$ cat config.mk
export PLATFORM = asap7
export DESIGN_NAME = qsgmii_speed_cfg_ctrl_flat
export DESIGN_NICKNAME = d
export VERILOG_FILES = /design/src/rtl/qsgmii_speed_cfg_ctrl_if.sv /design/src/rtl/qsgmii_speed_cfg_ctrl.sv /design/src/flat_wrapper.sv
export SDC_FILE = /design/constraint.sdc
export NUM_CORES = 1
export LEC_CHECK = 0
export BUFFER_PORTS_ARGS = -buffer_cell BUFx2_ASAP7_75t_R
export CAP_MARGIN = 40
export CORE_UTILIZATION = 42
export CORNER = BC
export CTS_CLUSTER_DIAMETER = 50
export CTS_CLUSTER_SIZE = 40
export DETAILED_ROUTE_END_ITERATION = 7
export GPL_TIMING_DRIVEN = 0
export PLACE_DENSITY = 0.64
export SYNTH_ARGS = -nofsm -noshare
export SYNTH_HDL_FRONTEND = slang
export SYNTH_SLANG_ARGS = --single-unit
$ cat constraint.sdc
# times in ps, capacitances in fF
create_clock -name clk -period 230 [get_ports clk]
set_clock_uncertainty 10 [all_clocks]
set_input_delay 57.5 -clock clk [delete_from_list [all_inputs] [get_ports clk]]
set_output_delay 57.5 -clock clk [all_outputs]
set_load 2 [all_outputs]
$ cat src/rtl/qsgmii_speed_cfg_ctrl_if.sv
// qsgmii_speed_cfg_ctrl_if: QSGMII core status/config bundle; SPEED_CHG_IRQ_EN adds speed-change flag signals
interface qsgmii_speed_cfg_ctrl_if #(parameter int NUM_CORES = 6);
  localparam int NCH = 4 * NUM_CORES;
  logic [2*NCH-1:0]     status_speed_in;
  logic [NCH-1:0]       link_status_in;
  logic [NCH-1:0]       speed_is_10_100;
  logic [NCH-1:0]       speed_is_100;
  logic [NUM_CORES-1:0] an_restart_config;
  logic [5:0]           configuration_vector;
  logic [15:0]          an_adv_config_vector;
  logic                 signal_detect;
`ifdef SPEED_CHG_IRQ_EN
  logic [NCH-1:0]       speed_chg_clr;
  logic [NCH-1:0]       speed_chg_flag;
  logic                 speed_chg_irq;
  modport master (
    output status_speed_in, link_status_in, speed_chg_clr,
    input  speed_is_10_100, speed_is_100, an_restart_config, configuration_vector,
           an_adv_config_vector, signal_detect, speed_chg_flag, speed_chg_irq
  );
  modport slave (
    input  status_speed_in, link_status_in, speed_chg_clr,
    output speed_is_10_100, speed_is_100, an_restart_config, configuration_vector,
           an_adv_config_vector, signal_detect, speed_chg_flag, speed_chg_irq
  );
`else
  modport master (
    output status_speed_in, link_status_in,
    input  speed_is_10_100, speed_is_100, an_restart_config, configuration_vector,
           an_adv_config_vector, signal_detect
  );
  modport slave (
    input  status_speed_in, link_status_in,
    output speed_is_10_100, speed_is_100, an_restart_config, configuration_vector,
           an_adv_config_vector, signal_detect
  );
`endif
endinterface

$ cat src/rtl/qsgmii_speed_cfg_ctrl.sv
// qsgmii_speed_cfg_ctrl: per-channel speed debounce and per-core AN restart for QSGMII cores.
// Defining SPEED_CHG_IRQ_EN adds sticky speed-change flags and an irq output.
module qsgmii_speed_cfg_ctrl #(
  parameter int                     NUM_CORES       = 6,
  parameter int                     STABLE_CYC      = 1024,
  parameter int                     RESTART_TIMEOUT = 125000,
  parameter int                     RESTART_PULSE   = 16,
  parameter logic [4*NUM_CORES-1:0] CH_EN_MASK      = '1,
  parameter logic [5:0]             CFG_VECTOR      = 6'h30,
  parameter logic [15:0]            AN_ADV_VECTOR   = 16'h0021
) (
  input logic                  clk,
  input logic                  rst_n,
  qsgmii_speed_cfg_ctrl_if.slave bus
);
  localparam int NCH = 4 * NUM_CORES;
  localparam int CW  = $clog2(STABLE_CYC + 1);
  localparam int TW  = $clog2(RESTART_TIMEOUT + 1);
  localparam logic [CW-1:0] CNT_MAX = CW'(STABLE_CYC - 1);
  localparam logic [TW-1:0] T_MAX   = TW'(RESTART_TIMEOUT);
  localparam logic [TW-1:0] P_MAX   = TW'(RESTART_PULSE);
  localparam logic [TW-1:0] T_ONE   = TW'(1);
  typedef enum logic [1:0] {IDLE, COUNT, PULSE} st_t;
  logic [2*NCH-1:0]     spd_m, s_spd;
  logic [NCH-1:0]       lnk_m, s_lnk;
  logic [1:0]           cand [NCH];
  logic [CW-1:0]        cnt  [NCH];
  logic [NCH-1:0]       r10, r100;
  logic [NUM_CORES-1:0] down, restart;
  st_t                  st [NUM_CORES], st_n [NUM_CORES];
  logic [TW-1:0]        tm [NUM_CORES], tm_n [NUM_CORES];
  assign bus.speed_is_10_100      = r10;
  assign bus.speed_is_100         = r100;
  assign bus.an_restart_config    = restart;
  assign bus.configuration_vector = CFG_VECTOR;
  assign bus.an_adv_config_vector = AN_ADV_VECTOR;
  assign bus.signal_detect        = 1'b1;
  always_ff @(posedge clk or negedge rst_n)
    if (!rst_n) begin
      spd_m <= '0;
      s_spd <= '0;
      lnk_m <= '0;
      s_lnk <= '0;
    end else begin
      spd_m <= bus.status_speed_in;
      s_spd <= spd_m;
      lnk_m <= bus.link_status_in;
      s_lnk <= lnk_m;
    end
  // A code must be seen unchanged for STABLE_CYC samples before it reaches the outputs
  always_ff @(posedge clk or negedge rst_n)
    if (!rst_n) begin
      for (int c = 0; c < NCH; c++) begin
        cand[c] <= 2'b10;
        cnt[c]  <= '0;
      end
      r10  <= '0;
      r100 <= '0;
    end else
      for (int c = 0; c < NCH; c++)
        if (CH_EN_MASK[c]) begin
          if (s_spd[2*c+:2] != cand[c]) begin
            cand[c] <= s_spd[2*c+:2];
            cnt[c]  <= '0;
          end else if (cnt[c] == CNT_MAX) begin
            if (cand[c] != 2'b11) begin
              r10[c]  <= cand[c] != 2'b10;
              r100[c] <= cand[c] == 2'b01;
            end
          end else
            cnt[c] <= cnt[c] + 1'b1;
        end
  always_comb
    for (int k = 0; k < NUM_CORES; k++)
      down[k] = |(~s_lnk[4*k+:4] & CH_EN_MASK[4*k+:4]);
  // The timer counts link-down time in COUNT and pulse length in PULSE
  always_comb
    for (int k = 0; k < NUM_CORES; k++) begin
      st_n[k] = st[k];
      tm_n[k] = tm[k];
      if (st[k] == IDLE) begin
        if (down[k]) begin
          st_n[k] = COUNT;
          tm_n[k] = T_ONE;
        end
      end else if (st[k] == COUNT) begin
        st_n[k] = !down[k] ? IDLE : (tm[k] == T_MAX) ? PULSE : COUNT;
        tm_n[k] = !down[k] ? '0 : (tm[k] == T_MAX) ? T_ONE : tm[k] + T_ONE;
      end else if (tm[k] == P_MAX) begin
        st_n[k] = down[k] ? COUNT : IDLE;
        tm_n[k] = down[k] ? T_ONE : '0;
      end else
        tm_n[k] = tm[k] + T_ONE;
    end
  always_ff @(posedge clk or negedge rst_n)
    if (!rst_n) begin
      for (int k = 0; k < NUM_CORES; k++) begin
        st[k] <= IDLE;
        tm[k] <= '0;
      end
      restart <= '0;
    end else
      for (int k = 0; k < NUM_CORES; k++) begin
        st[k]      <= st_n[k];
        tm[k]      <= tm_n[k];
        restart[k] <= st_n[k] == PULSE;
      end
`ifdef SPEED_CHG_IRQ_EN
  logic [NCH-1:0] p10, p100, flag;
  logic           irq;
  assign bus.speed_chg_flag = flag;
  assign bus.speed_chg_irq  = irq;
  // A set in the same cycle as a clear takes priority
  always_ff @(posedge clk or negedge rst_n)
    if (!rst_n) begin
      p10  <= '0;
      p100 <= '0;
      flag <= '0;
      irq  <= 1'b0;
    end else begin
      p10  <= r10;
      p100 <= r100;
      flag <= (flag & ~bus.speed_chg_clr) | (r10 ^ p10) | (r100 ^ p100);
      irq  <= |flag;
    end
`endif
endmodule

$ cat src/flat_wrapper.sv
// flat-port wrapper written by rule: the top's interface ports become plain ports
module qsgmii_speed_cfg_ctrl_flat 
#(
  parameter int                     NUM_CORES       = 6,
  parameter int                     STABLE_CYC      = 1024,
  parameter int                     RESTART_TIMEOUT = 125000,
  parameter int                     RESTART_PULSE   = 16,
  parameter logic [4*NUM_CORES-1:0] CH_EN_MASK      = '1,
  parameter logic [5:0]             CFG_VECTOR      = 6'h30,
  parameter logic [15:0]            AN_ADV_VECTOR   = 16'h0021
)
  (clk, rst_n, bus_status_speed_in, bus_link_status_in, bus_speed_is_10_100, bus_speed_is_100, bus_an_restart_config, bus_configuration_vector, bus_an_adv_config_vector, bus_signal_detect);
  qsgmii_speed_cfg_ctrl_if #(.NUM_CORES(NUM_CORES)) bus_i ();
  input logic clk;
  input logic rst_n;
  input wire logic [$bits(bus_i.status_speed_in)-1:0] bus_status_speed_in;
  input wire logic [$bits(bus_i.link_status_in)-1:0] bus_link_status_in;
  output wire logic [$bits(bus_i.speed_is_10_100)-1:0] bus_speed_is_10_100;
  output wire logic [$bits(bus_i.speed_is_100)-1:0] bus_speed_is_100;
  output wire logic [$bits(bus_i.an_restart_config)-1:0] bus_an_restart_config;
  output wire logic [$bits(bus_i.configuration_vector)-1:0] bus_configuration_vector;
  output wire logic [$bits(bus_i.an_adv_config_vector)-1:0] bus_an_adv_config_vector;
  output wire logic [$bits(bus_i.signal_detect)-1:0] bus_signal_detect;
  assign bus_i.status_speed_in = bus_status_speed_in;
  assign bus_i.link_status_in = bus_link_status_in;
  assign bus_speed_is_10_100 = bus_i.speed_is_10_100;
  assign bus_speed_is_100 = bus_i.speed_is_100;
  assign bus_an_restart_config = bus_i.an_restart_config;
  assign bus_configuration_vector = bus_i.configuration_vector;
  assign bus_an_adv_config_vector = bus_i.an_adv_config_vector;
  assign bus_signal_detect = bus_i.signal_detect;
  qsgmii_speed_cfg_ctrl #(.NUM_CORES(NUM_CORES), .STABLE_CYC(STABLE_CYC), .RESTART_TIMEOUT(RESTART_TIMEOUT), .RESTART_PULSE(RESTART_PULSE), .CH_EN_MASK(CH_EN_MASK), .CFG_VECTOR(CFG_VECTOR), .AN_ADV_VECTOR(AN_ADV_VECTOR)) u_core (.clk(clk), .rst_n(rst_n), .bus(bus_i));
endmodule
==> results.ini, run 1 <==
[sta]
final_max_slew_viol_count = 0
holdWs_ps = -1.05
rsz0062_at_grt = true
finalSetupViolCount = 4
finalCriticalPeriod_ps = 253
hold_violations = 1
max_freq_ghz = 3.95
worstMarginPinSlew_ps = 309
setup_ws_ps = -23.3
finalCritPeriodShare_pct = 110
slew-limit-headroom_pct = 3.29

[power]
ir_worst_vdd_mv = 9.23
powerDensity_nw_per_um2 = 12600
p_leak_nw = 246
p_total_mw = 6.41

[final_layout]
drive_gt1_share_pct = 31.3
syn_to_final_growth_pct = 20.9
fillers = 4946
antenna_cells = 0
final_nets = 3822
finalNonFillerCells = 4039
final_area_um2 = 508

[placement]
dpl_cell_area_um2 = 468
dp_hpwl_um = 4180
gp_congestion = 0.536
io_buffers = 127
dp_worst_setup_slack_ps = -51.1
dp.cells = 3626

[status]
violations = hold timing, setup timing
status = finished, violations left

[critical_path]
r2r_cells = 5
path_class = in -> async
cp-startpoint = rst_n
crit_path_end = u_core.cand[19]
rrSetupSlack_ps = -8
crit_arrival_ps = 286
r2r_start = u_core.cnt[177]
crit_fanout = 106
r2r-end = u_core.cnt[178]
crit_path_end_kind = async pin
cp-start-kind = input port
worstPathRequired_ps = 263

[logic_synthesis]
synth_top_area_share_pct = 56.3
ys_warn_count = 1
synthArstFlopShare_pct = 100
postSynthCellCount = 2558
netlist.top_cell.by_area = DFFASRHQNx1
ys_ff_latch = 624
synth-seq-area-share_pct = 56.3
synthTopCellsByArea = DFFASRHQNx1 (56%), XNOR2x2 (4.2%), INVx1 (3.8%), OA211x2 (3.2%), OAI21x1 (3.2%)
synthTopCellsByCount = DFFASRHQNx1 (624), INVx1 (369), AO21x1 (127)
synth.most_common_cell = DFFASRHQNx1
synthesis.area_um2 = 420
netlist-cell-type-count = 42
syn_avg_cell_area_um2 = 0.164
ys.flop_type = DFFASRHQNx1

[floorplan]
start_util_pct = 42.4
ios = 151
core_um2 = 989
dieHeight_um = 33.6
die-area_um2 = 1130
rows = 116
die_w_um = 33.6

[routing]
wl_m2_um = 2690
routed_wl_um = 6690
drt-pass1-iter-count = 4
wl_per_cell_um = 1.66
wl_m4_um = 426
dr_wl_m3_um = 3430
vias_per_cell = 6.58
vias = 26561
drcViolationCount = 0
ant_nets = 0
first_iter_violations = 555

[clock_tree]
insertion_delay_ps = 84
clockRootBuffer = BUFx8
cts_buffers = 19
clock-sinks = 624
ctsLongestPathBuffers = 3
clk_pin_slew_ps = 19
cts_tree = built
htreeDepth = 1

[grt]
grt_start_max_net_pins = 115
overflow = 0
track_usage_pct = 6.87
grt_pass1_wl_um = 10900
grt_pass1_vias = 24243

[flow_run]
cap_violations = 0

[min_path]
worstHoldPathType = in -> async

[flip-flops by register name, summed over array words and instances (netlist names)]
| register | count |
|---|---|
| u_core.bus.an_restart_config | 6 |
| u_core.bus.speed_is_10_100 | 24 |
| u_core.s_spd | 48 |
| u_core.spd_m | 48 |
| u_core.lnk_m | 24 |
| u_core.st | 12 |
| u_core.cand | 48 |
| u_core.s_lnk | 24 |
| u_core.bus.speed_is_100 | 24 |
| u_core.cnt | 264 |
| u_core.tm | 102 |
[layout by cell type, fill, tap and decap left out, types with 13 or more instances in the layout]
cell type,count
TIEHIx1,629
DFFASRHQNx1,624
BUFx2,455
INVx1,368
AO21x1,127
AND3x1,118
OAI21x1,116
OA211x2,116
OR3x1,114
BUFx3,113
XNOR2x2,111
AND2x2,110
NAND2x1,110
OR2x2,81
NOR2x1,73
AOI21x1,69
OR4x1,60
OA21x2,59
OR5x1,40
XOR2x2,36
NOR3x1,34
AND4x1,28
BUFx16f,22
TIELOx1,18
AND5x1,13
[timing repair]
| action | CTS | global route |
|---|---|---|
| gates cloned | 0 | 9 |
| hold buffers | 266 | 16 |
| endpoints found under the setup margin | 134 | 121 |
| pin swaps | 19 | 17 |
| endpoints found under the hold margin | 161 | 18 |
| gates resized for setup | 14 | 35 |
| setup buffers | 56 | 48 |
[worst min-delay path by stage]
stage	startpoint	end	slack (ps)	depth (start not counted)
final	rst_n	u_core.bus.speed_is_100[15]	-1	3
after global routing	rst_n	u_core.bus.speed_is_100[15]	-5	3
after CTS	bus_link_status_in[11]	u_core.lnk_m[11]	0.7	4
after detailed placement	u_core.lnk_m[14]	u_core.s_lnk[14]	21	1
after global placement	u_core.lnk_m[16]	u_core.s_lnk[16]	21	1
after floorplan	u_core.lnk_m[0]	u_core.s_lnk[0]	21	1
[worst max-delay path, cell delays in order]
cell	delay, ps
BUFx6f	9
BUFx6f	11
BUFx16f	17
BUFx24	45
[power by group]
part           switching (mW)  internal (mW)
clock network            1.25          0.720
registers               0.193           2.89
logic                   0.703          0.652
[logic make-up (layout without fill, tap and decap cells)]
group	Yosys count	after routing	share of synthesized area, %
AO/OA/AOI/OAI	527	527	14.1
XOR/XNOR	147	147	5.61
buffers and inverters	442	987	5.19
flip-flops	624	624	56.3
other	2	647	0.0208
AND/OR/NAND/NOR	816	816	18.7
[metrics by stage]
step           hold slack, ps  utilization (%)  setup TNS, ps
5_1_grt                 -5.03             51.3          -4.10
3_5_place_dp             21.2             47.3          -2552
6_report                -1.05             51.3          -40.4
4_1_cts                 0.693             50.5          -7.67
2_1_floorplan            20.8                -          -8.25
3_3_place_gp             20.9             47.1        -406268
[routing by layer]
metal	vias to the layer above	track usage, %	share of wire (%)
M1	10289	-	-
M2	15251	16.6	40
M3	902	14.6	51
M4	119	1.26	6.4
M5	0	1.00	2.2
M6	0	0	0
M7	-	0	0
[final cells by class]
cell class / instances / area (µm²) / area share [%]
Multi-Input combinational cell: 1490 / 162 / 32.0
Clock inverter: 2 / 0.525 / 0.103
Buffer: 70 / 5.88 / 1.16
Sequential cell: 624 / 237 / 46.6
Timing Repair Buffer: 527 / 43.7 / 8.61
Inverter: 369 / 16.2 / 3.18
Clock buffer: 19 / 5.66 / 1.11
Tie cell: 647 / 28.3 / 5.58
Tap cell: 291 / 8.49 / 1.67
Power figures use the tool's default switching activity.
==> run 2, diff against run 1 <==
Settings changed: HOLD_SLACK_MARGIN set to 12.0.
==> run 2 against run 1 <==
- the flow finishes with violations (slew limit, setup timing)
- die area stayed put
- clock power hardly changed
- power is 0.31% higher
- final area is 0.75% higher
- fmax is 7.8% higher
- cell count is 1.5% higher
- sequential power hardly changed
- flip-flop and latch count stayed put
- sequential share of layout area is 0.35 points lower
- register-to-register slack better by 3 ps
- count of clock-buffer cells in the layout stayed put
- combinational power hardly changed
- critical path type is now reg -> reg
==> results.ini, run 2 (same netlist as run 1, synthesis figures left out) <==
[floorplan]
ios = 151  ; unchanged
die-area_um2 = 1130  ; unchanged
die_w_um = 33.6  ; unchanged
core_um2 = 989  ; unchanged
dieHeight_um = 33.6  ; unchanged
rows = 116  ; unchanged
start_util_pct = 42.4  ; unchanged

[critical_path]
crit_fanout = 6  ; -94%
crit_slowest_cell = DFFASRHQNx1
max_stage_delay_ps = 51  ; +6 ps
cp_num_buf_inv = 0  ; -4
crit_path_end_kind = register
crit_arrival_ps = 284  ; -2 ps
cp-start-kind = register
cp_cell_sequence = OR4x1 -> OR5x1 -> OA211x2 -> XNOR2x2 -> AND2x2
path_class = reg -> reg
worstPathRequired_ps = 279  ; +16 ps
rrSetupSlack_ps = -5  ; +3 ps
crit_family = simple AND/OR/NAND/NOR gates

[final_layout]
layout_commonest_cell = TIEHIx1
syn_to_final_growth_pct = 21.8
drive_gt1_share_pct = 32.5  ; +1.1 points
fillers = 4935  ; -0.22%
layout_common_cells = TIEHIx1 (629), DFFASRHQNx1 (624), BUFx2 (524), INVx1 (367), AO21x1 (127)
largest_register_ffs = 264  ; unchanged
final_nets = 3884  ; +1.6%
utilization_pct = 51.7  ; +0.39 points
top_register = u_core.cnt
antenna_cells = 0  ; unchanged
reg_top3 = u_core.cnt (264), u_core.tm (102)
final_area_um2 = 511  ; +0.75%

[sta]
hold_violations = 0  ; -1
setup_ws_ps = -4.91  ; +18.4 ps
final_max_slew_viol_count = 9  ; +9
slew-limit-headroom_pct = -3.30  ; -6.6 points
worstMarginPinSlew_ps = 331  ; +21.1 ps
finalCriticalPeriod_ps = 235  ; -18.4 ps
finalSetupViolCount = 2  ; -2
rsz0062_at_grt = true
max_freq_ghz = 4.26  ; +7.8%
finalCritPeriodShare_pct = 102  ; -8.0 points

[flow_run]
cap_violations = 0  ; unchanged

[placement]
dp_hpwl_um = 4180  ; unchanged
dp_worst_setup_slack_ps = -51.1  ; unchanged
io_buffers = 127  ; unchanged
dpl_cell_area_um2 = 468  ; unchanged
gp_congestion = 0.536  ; unchanged

[clock_tree]
clk_pin_slew_ps = 44  ; +25 ps
ctsLongestPathBuffers = 3  ; unchanged
cts_tree = built
clockRootBuffer = BUFx8
insertion_delay_ps = 82  ; -2 ps
cts_buffers = 19  ; unchanged
htreeDepth = 1  ; unchanged
clock-sinks = 624  ; unchanged

[status]
violations = slew limit, setup timing
status = finished, violations left

[routing]
vias_per_cell = 6.55  ; -0.44%
first_iter_violations = 587  ; +5.8%
ant_nets = 0  ; unchanged
drt-pass1-iter-count = 4  ; unchanged
drcViolationCount = 0  ; unchanged
vias = 26849  ; +1.1%
wl_per_cell_um = 1.63  ; -1.2%
routed_wl_um = 6700  ; +0.28%

[grt]
grt_start_max_net_pins = 115  ; unchanged
grt_pass1_vias = 24709  ; +1.9%
grt_pass1_wl_um = 11100  ; +1.9%
overflow = 0  ; unchanged
track_usage_pct = 7.01  ; +0.14 points

[power]
ir_worst_vdd_mv = 9.26  ; +0.28%
p_leak_nw = 248  ; +0.78%
powerDensity_nw_per_um2 = 12600  ; -0.44%

[min_path]
worstHoldPathType = reg -> reg

run 2: cell types whose count changed in the layout (fill, tap and decap cells not counted):
cell | before | now
BUFx16f | 22 | 21
INVx1 | 368 | 367
BUFx3 | 113 | 112
BUFx4f | 4 | 3
BUFx12f | 1 | 0
BUFx2 | 455 | 524
INVx2 | 1 | 2
BUFx6f | 11 | 8
run 2: cell type report:
cell class                      count  area (µm²)  area share (%)
Buffer                             69        5.73            1.12
Clock buffer                       19        5.66            1.11
Clock inverter                      2       0.525           0.103
Inverter                          369        16.2            3.16
Multi-Input combinational cell   1490         162            31.7
Sequential cell                   624         237            46.3
Tap cell                          291        8.49            1.66
Tie cell                          647        28.3            5.53
Timing Repair Buffer              590        47.7            9.32
run 2: through the flow:
stage                     setup TNS, ps  hold WS, ps  power [mW]  cells
after floorplan                   -8.25         20.8        4.10   3203
after global placement          -406268         20.9        4.35   3621
after detailed placement          -2552         21.2        4.32   3626
after CTS                         -7.67         12.5        6.44   4042
after global routing              -5.20         11.6        6.66   4101
final                             -7.98         10.8        6.43   4101
run 2: what timing repair did:
action                                 in CTS  in global routing
hold buffers                              339                 12
endpoints found under the hold margin     174                 13
gates cloned                                0                  5
setup endpoints to repair                 134                143
setup buffers                              56                 46
pin swaps                                  19                 18
run 2: path summary, 6_finish.rpt:
kind                       cells after the start               to             start
max                                            5  u_core.cnt[126]   u_core.cnt[121]
min                                            1  u_core.cand[35]  u_core.s_spd[13]
max reg2reg                                    5  u_core.cnt[126]   u_core.cnt[121]
min reg2reg                                    1  u_core.cand[35]  u_core.s_spd[13]
max in group asynchronous                      6  u_core.cnt[173]             rst_n
min in group asynchronous                      5   u_core.cand[7]             rst_n
run 2: metal layers:
metal	global-route usage [%]	wire, µm
M7	0	0
M6	0	0
M5	1.01	145
M4	1.27	401
M3	15.1	3450
M2	16.9	2710
run 2: power by group:
part           total, mW  internal [mW]  switching (mW)
sequential          3.09           2.89           0.194
combinational       1.37          0.665           0.708
clock               1.97          0.720            1.25
==> run 3, diff against run 2 <==
Settings changed: CORE_ASPECT_RATIO set to 0.9.
==> run 3 against run 2 <==
- the flow still finishes with violations (slew limit, setup timing)
- worst setup slack got worse by 37 ps
- global-route usage rose by 0.15 points
- final area barely moved
- die area hardly changed
- combinational power hardly changed
- fmax down 14%
- sequential share of layout area barely moved
- sequential power about the same
- core utilization increased by 0.097 points
- non-clock buffer count increased by 13
- largest cell class unchanged
==> results.ini, run 3 (same netlist as run 1, synthesis figures left out) <==
[status]
status = finished, violations left
violations = slew limit, setup timing

[final_layout]
layout_commonest_cell = TIEHIx1
top_register = u_core.cnt
reg_top3 = u_core.cnt (264), u_core.tm (102)
fillers = 4907  ; -0.57%
final_nets = 3899  ; +0.39%
largest_register_ffs = 264  ; unchanged
layout_common_cells = TIEHIx1 (629), DFFASRHQNx1 (624), BUFx2 (537), INVx1 (369), AO21x1 (127)
antenna_cells = 0  ; unchanged
syn_to_final_growth_pct = 21.8  ; about the same
multi_input_area_um2 = 162  ; about the same
regArea_um2 = 237  ; unchanged
final_area_um2 = 512  ; about the same
drive_gt1_share_pct = 32.6  ; +0.16 points

[critical_path]
r2r_start = u_core.cnt[154]
crit_path_end_kind = async pin
crit_fanout = 115  ; +109
worstPathRequired_ps = 261  ; -18 ps
r2r_cells = 5  ; unchanged
crit_path_end = u_core.cand[43]
rrSetupSlack_ps = 4  ; +9 ps
cp-start-kind = input port
r2r-end = u_core.cnt[155]
cp-startpoint = rst_n
crit_arrival_ps = 303  ; +19 ps
path_class = in -> async

[routing]
drcViolationCount = 0  ; unchanged
drt-pass1-iter-count = 4  ; unchanged
first_iter_violations = 727  ; +24%
vias_per_cell = 6.58  ; +0.50%
wl_per_cell_um = 1.66  ; +1.3%
vias = 26984  ; +0.50%
ant_nets = 0  ; unchanged
routed_wl_um = 6790  ; +1.3%

[placement]
gp_congestion = 0.540  ; +0.71%
dpl_cell_area_um2 = 468  ; about the same
dp_hpwl_um = 4210  ; +0.71%
io_buffers = 127  ; unchanged

[clock_tree]
ctsLongestPathBuffers = 3  ; unchanged
htreeDepth = 1  ; unchanged
clk_pin_slew_ps = 25  ; -19 ps
cts_tree = built
cts_buffers = 19  ; unchanged
clock-sinks = 624  ; unchanged
insertion_delay_ps = 78  ; -4 ps
clockRootBuffer = BUFx8

[sta]
holdWs_ps = 15.2  ; +4.45 ps
tns_ps = -71.1  ; -63.1 ps
finalCriticalPeriod_ps = 272  ; +37.0 ps
hold_violations = 0  ; unchanged
worstMarginPinSlew_ps = 338  ; +7.12 ps
slew-limit-headroom_pct = -5.53  ; -2.2 points
setup_ws_ps = -41.9  ; -37.0 ps
max_freq_ghz = 3.68  ; -14%
rsz0062_at_grt = true
final_max_slew_viol_count = 34  ; +25
finalCritPeriodShare_pct = 118  ; +16 points
finalSetupViolCount = 4  ; +2

[floorplan]
ios = 151  ; unchanged
dieHeight_um = 32.0  ; -4.8%
core_um2 = 988  ; -0.15%
die_w_um = 35.3  ; +5.1%
rows = 110  ; -5.2%
start_util_pct = 42.5  ; +0.063 points
die-area_um2 = 1130  ; about the same

[min_path]
worstHoldPathType = reg -> reg

[power]
powerDensity_nw_per_um2 = 12500  ; -0.35%
ir_worst_vdd_mv = 6.76  ; -27%
p_leak_nw = 248  ; +0.17%

[grt]
grt_pass1_wl_um = 11400  ; +2.2%
track_usage_pct = 7.16  ; +0.15 points
overflow = 0  ; unchanged
grt_start_max_net_pins = 116  ; +0.87%
grt_pass1_vias = 24846  ; +0.55%

[flow_run]
cap_violations = 0  ; unchanged

run 3: cell types whose count changed in the layout (fill, tap and decap cells not counted), sizes merged:
cell	change
BUF	+13
OA211	+1
OR3	+1
run 3: worst max-delay path: stages:
cell and delay (ps):
BUFx2 10, BUFx2 13, BUFx10 15, BUFx16f 14, BUFx24 19, BUFx16f 27
BUFx24 20
run 3: stage by stage:
step           total power, mW  utilization [%]  setup slack [ps]  std cells
4_1_cts                   6.43             51.2             -3.66       4046
6_report                  6.41             51.8             -41.9       4101
3_3_place_gp              4.35             47.1             -1053       3606
5_1_grt                   6.64             51.8             -5.32       4101
3_5_place_dp              4.32             47.3              -113       3612
2_1_floorplan             4.10                -             -1.99       3203
run 3: cell type report:
type,count,area share (%)
Buffer,69,1.10
Clock buffer,19,1.11
Clock inverter,2,0.103
Inverter,369,3.15
Multi-Input combinational cell,1492,31.7
Sequential cell,624,46.2
Tap cell,276,1.57
Tie cell,647,5.53
Timing Repair Buffer,603,9.45
run 3: how the worst min path moves through the flow:
| stage | cells past startpoint | start | slack (ps) | end |
|---|---|---|---|---|
| after floorplan | 1 | u_core.lnk_m[0] | 21 | u_core.s_lnk[0] |
| after global placement | 1 | u_core.lnk_m[18] | 21 | u_core.s_lnk[18] |
| after detailed placement | 1 | u_core.lnk_m[22] | 21 | u_core.s_lnk[22] |
| after CTS | 5 | bus_status_speed_in[30] | 12 | u_core.spd_m[30] |
| after global routing | 5 | bus_status_speed_in[2] | 13 | u_core.spd_m[2] |
| final | 1 | u_core.spd_m[24] | 15 | u_core.s_spd[24] |
run 3: what timing repair did:
item,in CTS,in global routing
pin swaps,15,25
hold endpoints to repair,172,24
hold buffers,357,3
resized for setup,11,18
cloned,3,3
setup endpoints to repair,209,167
setup buffers,55,51
run 3: per-layer routing:
layer | vias up | routed length, µm | global-route usage, %
M1 | 10449 | - | -
M5 | 2 | 156 | 1.08
M2 | 15488 | 2800 | 17.9
M4 | 129 | 390 | 1.24
M6 | 0 | 0 | 0
M7 | - | 0 | 0
M3 | 916 | 3440 | 14.9
run 3: report_power, final:
group | internal, mW | leakage [nW] | switching, mW
registers | 2.89 | 66.7 | 0.198
logic | 0.655 | 175 | 0.705
clock network | 0.720 | 6.01 | 1.24
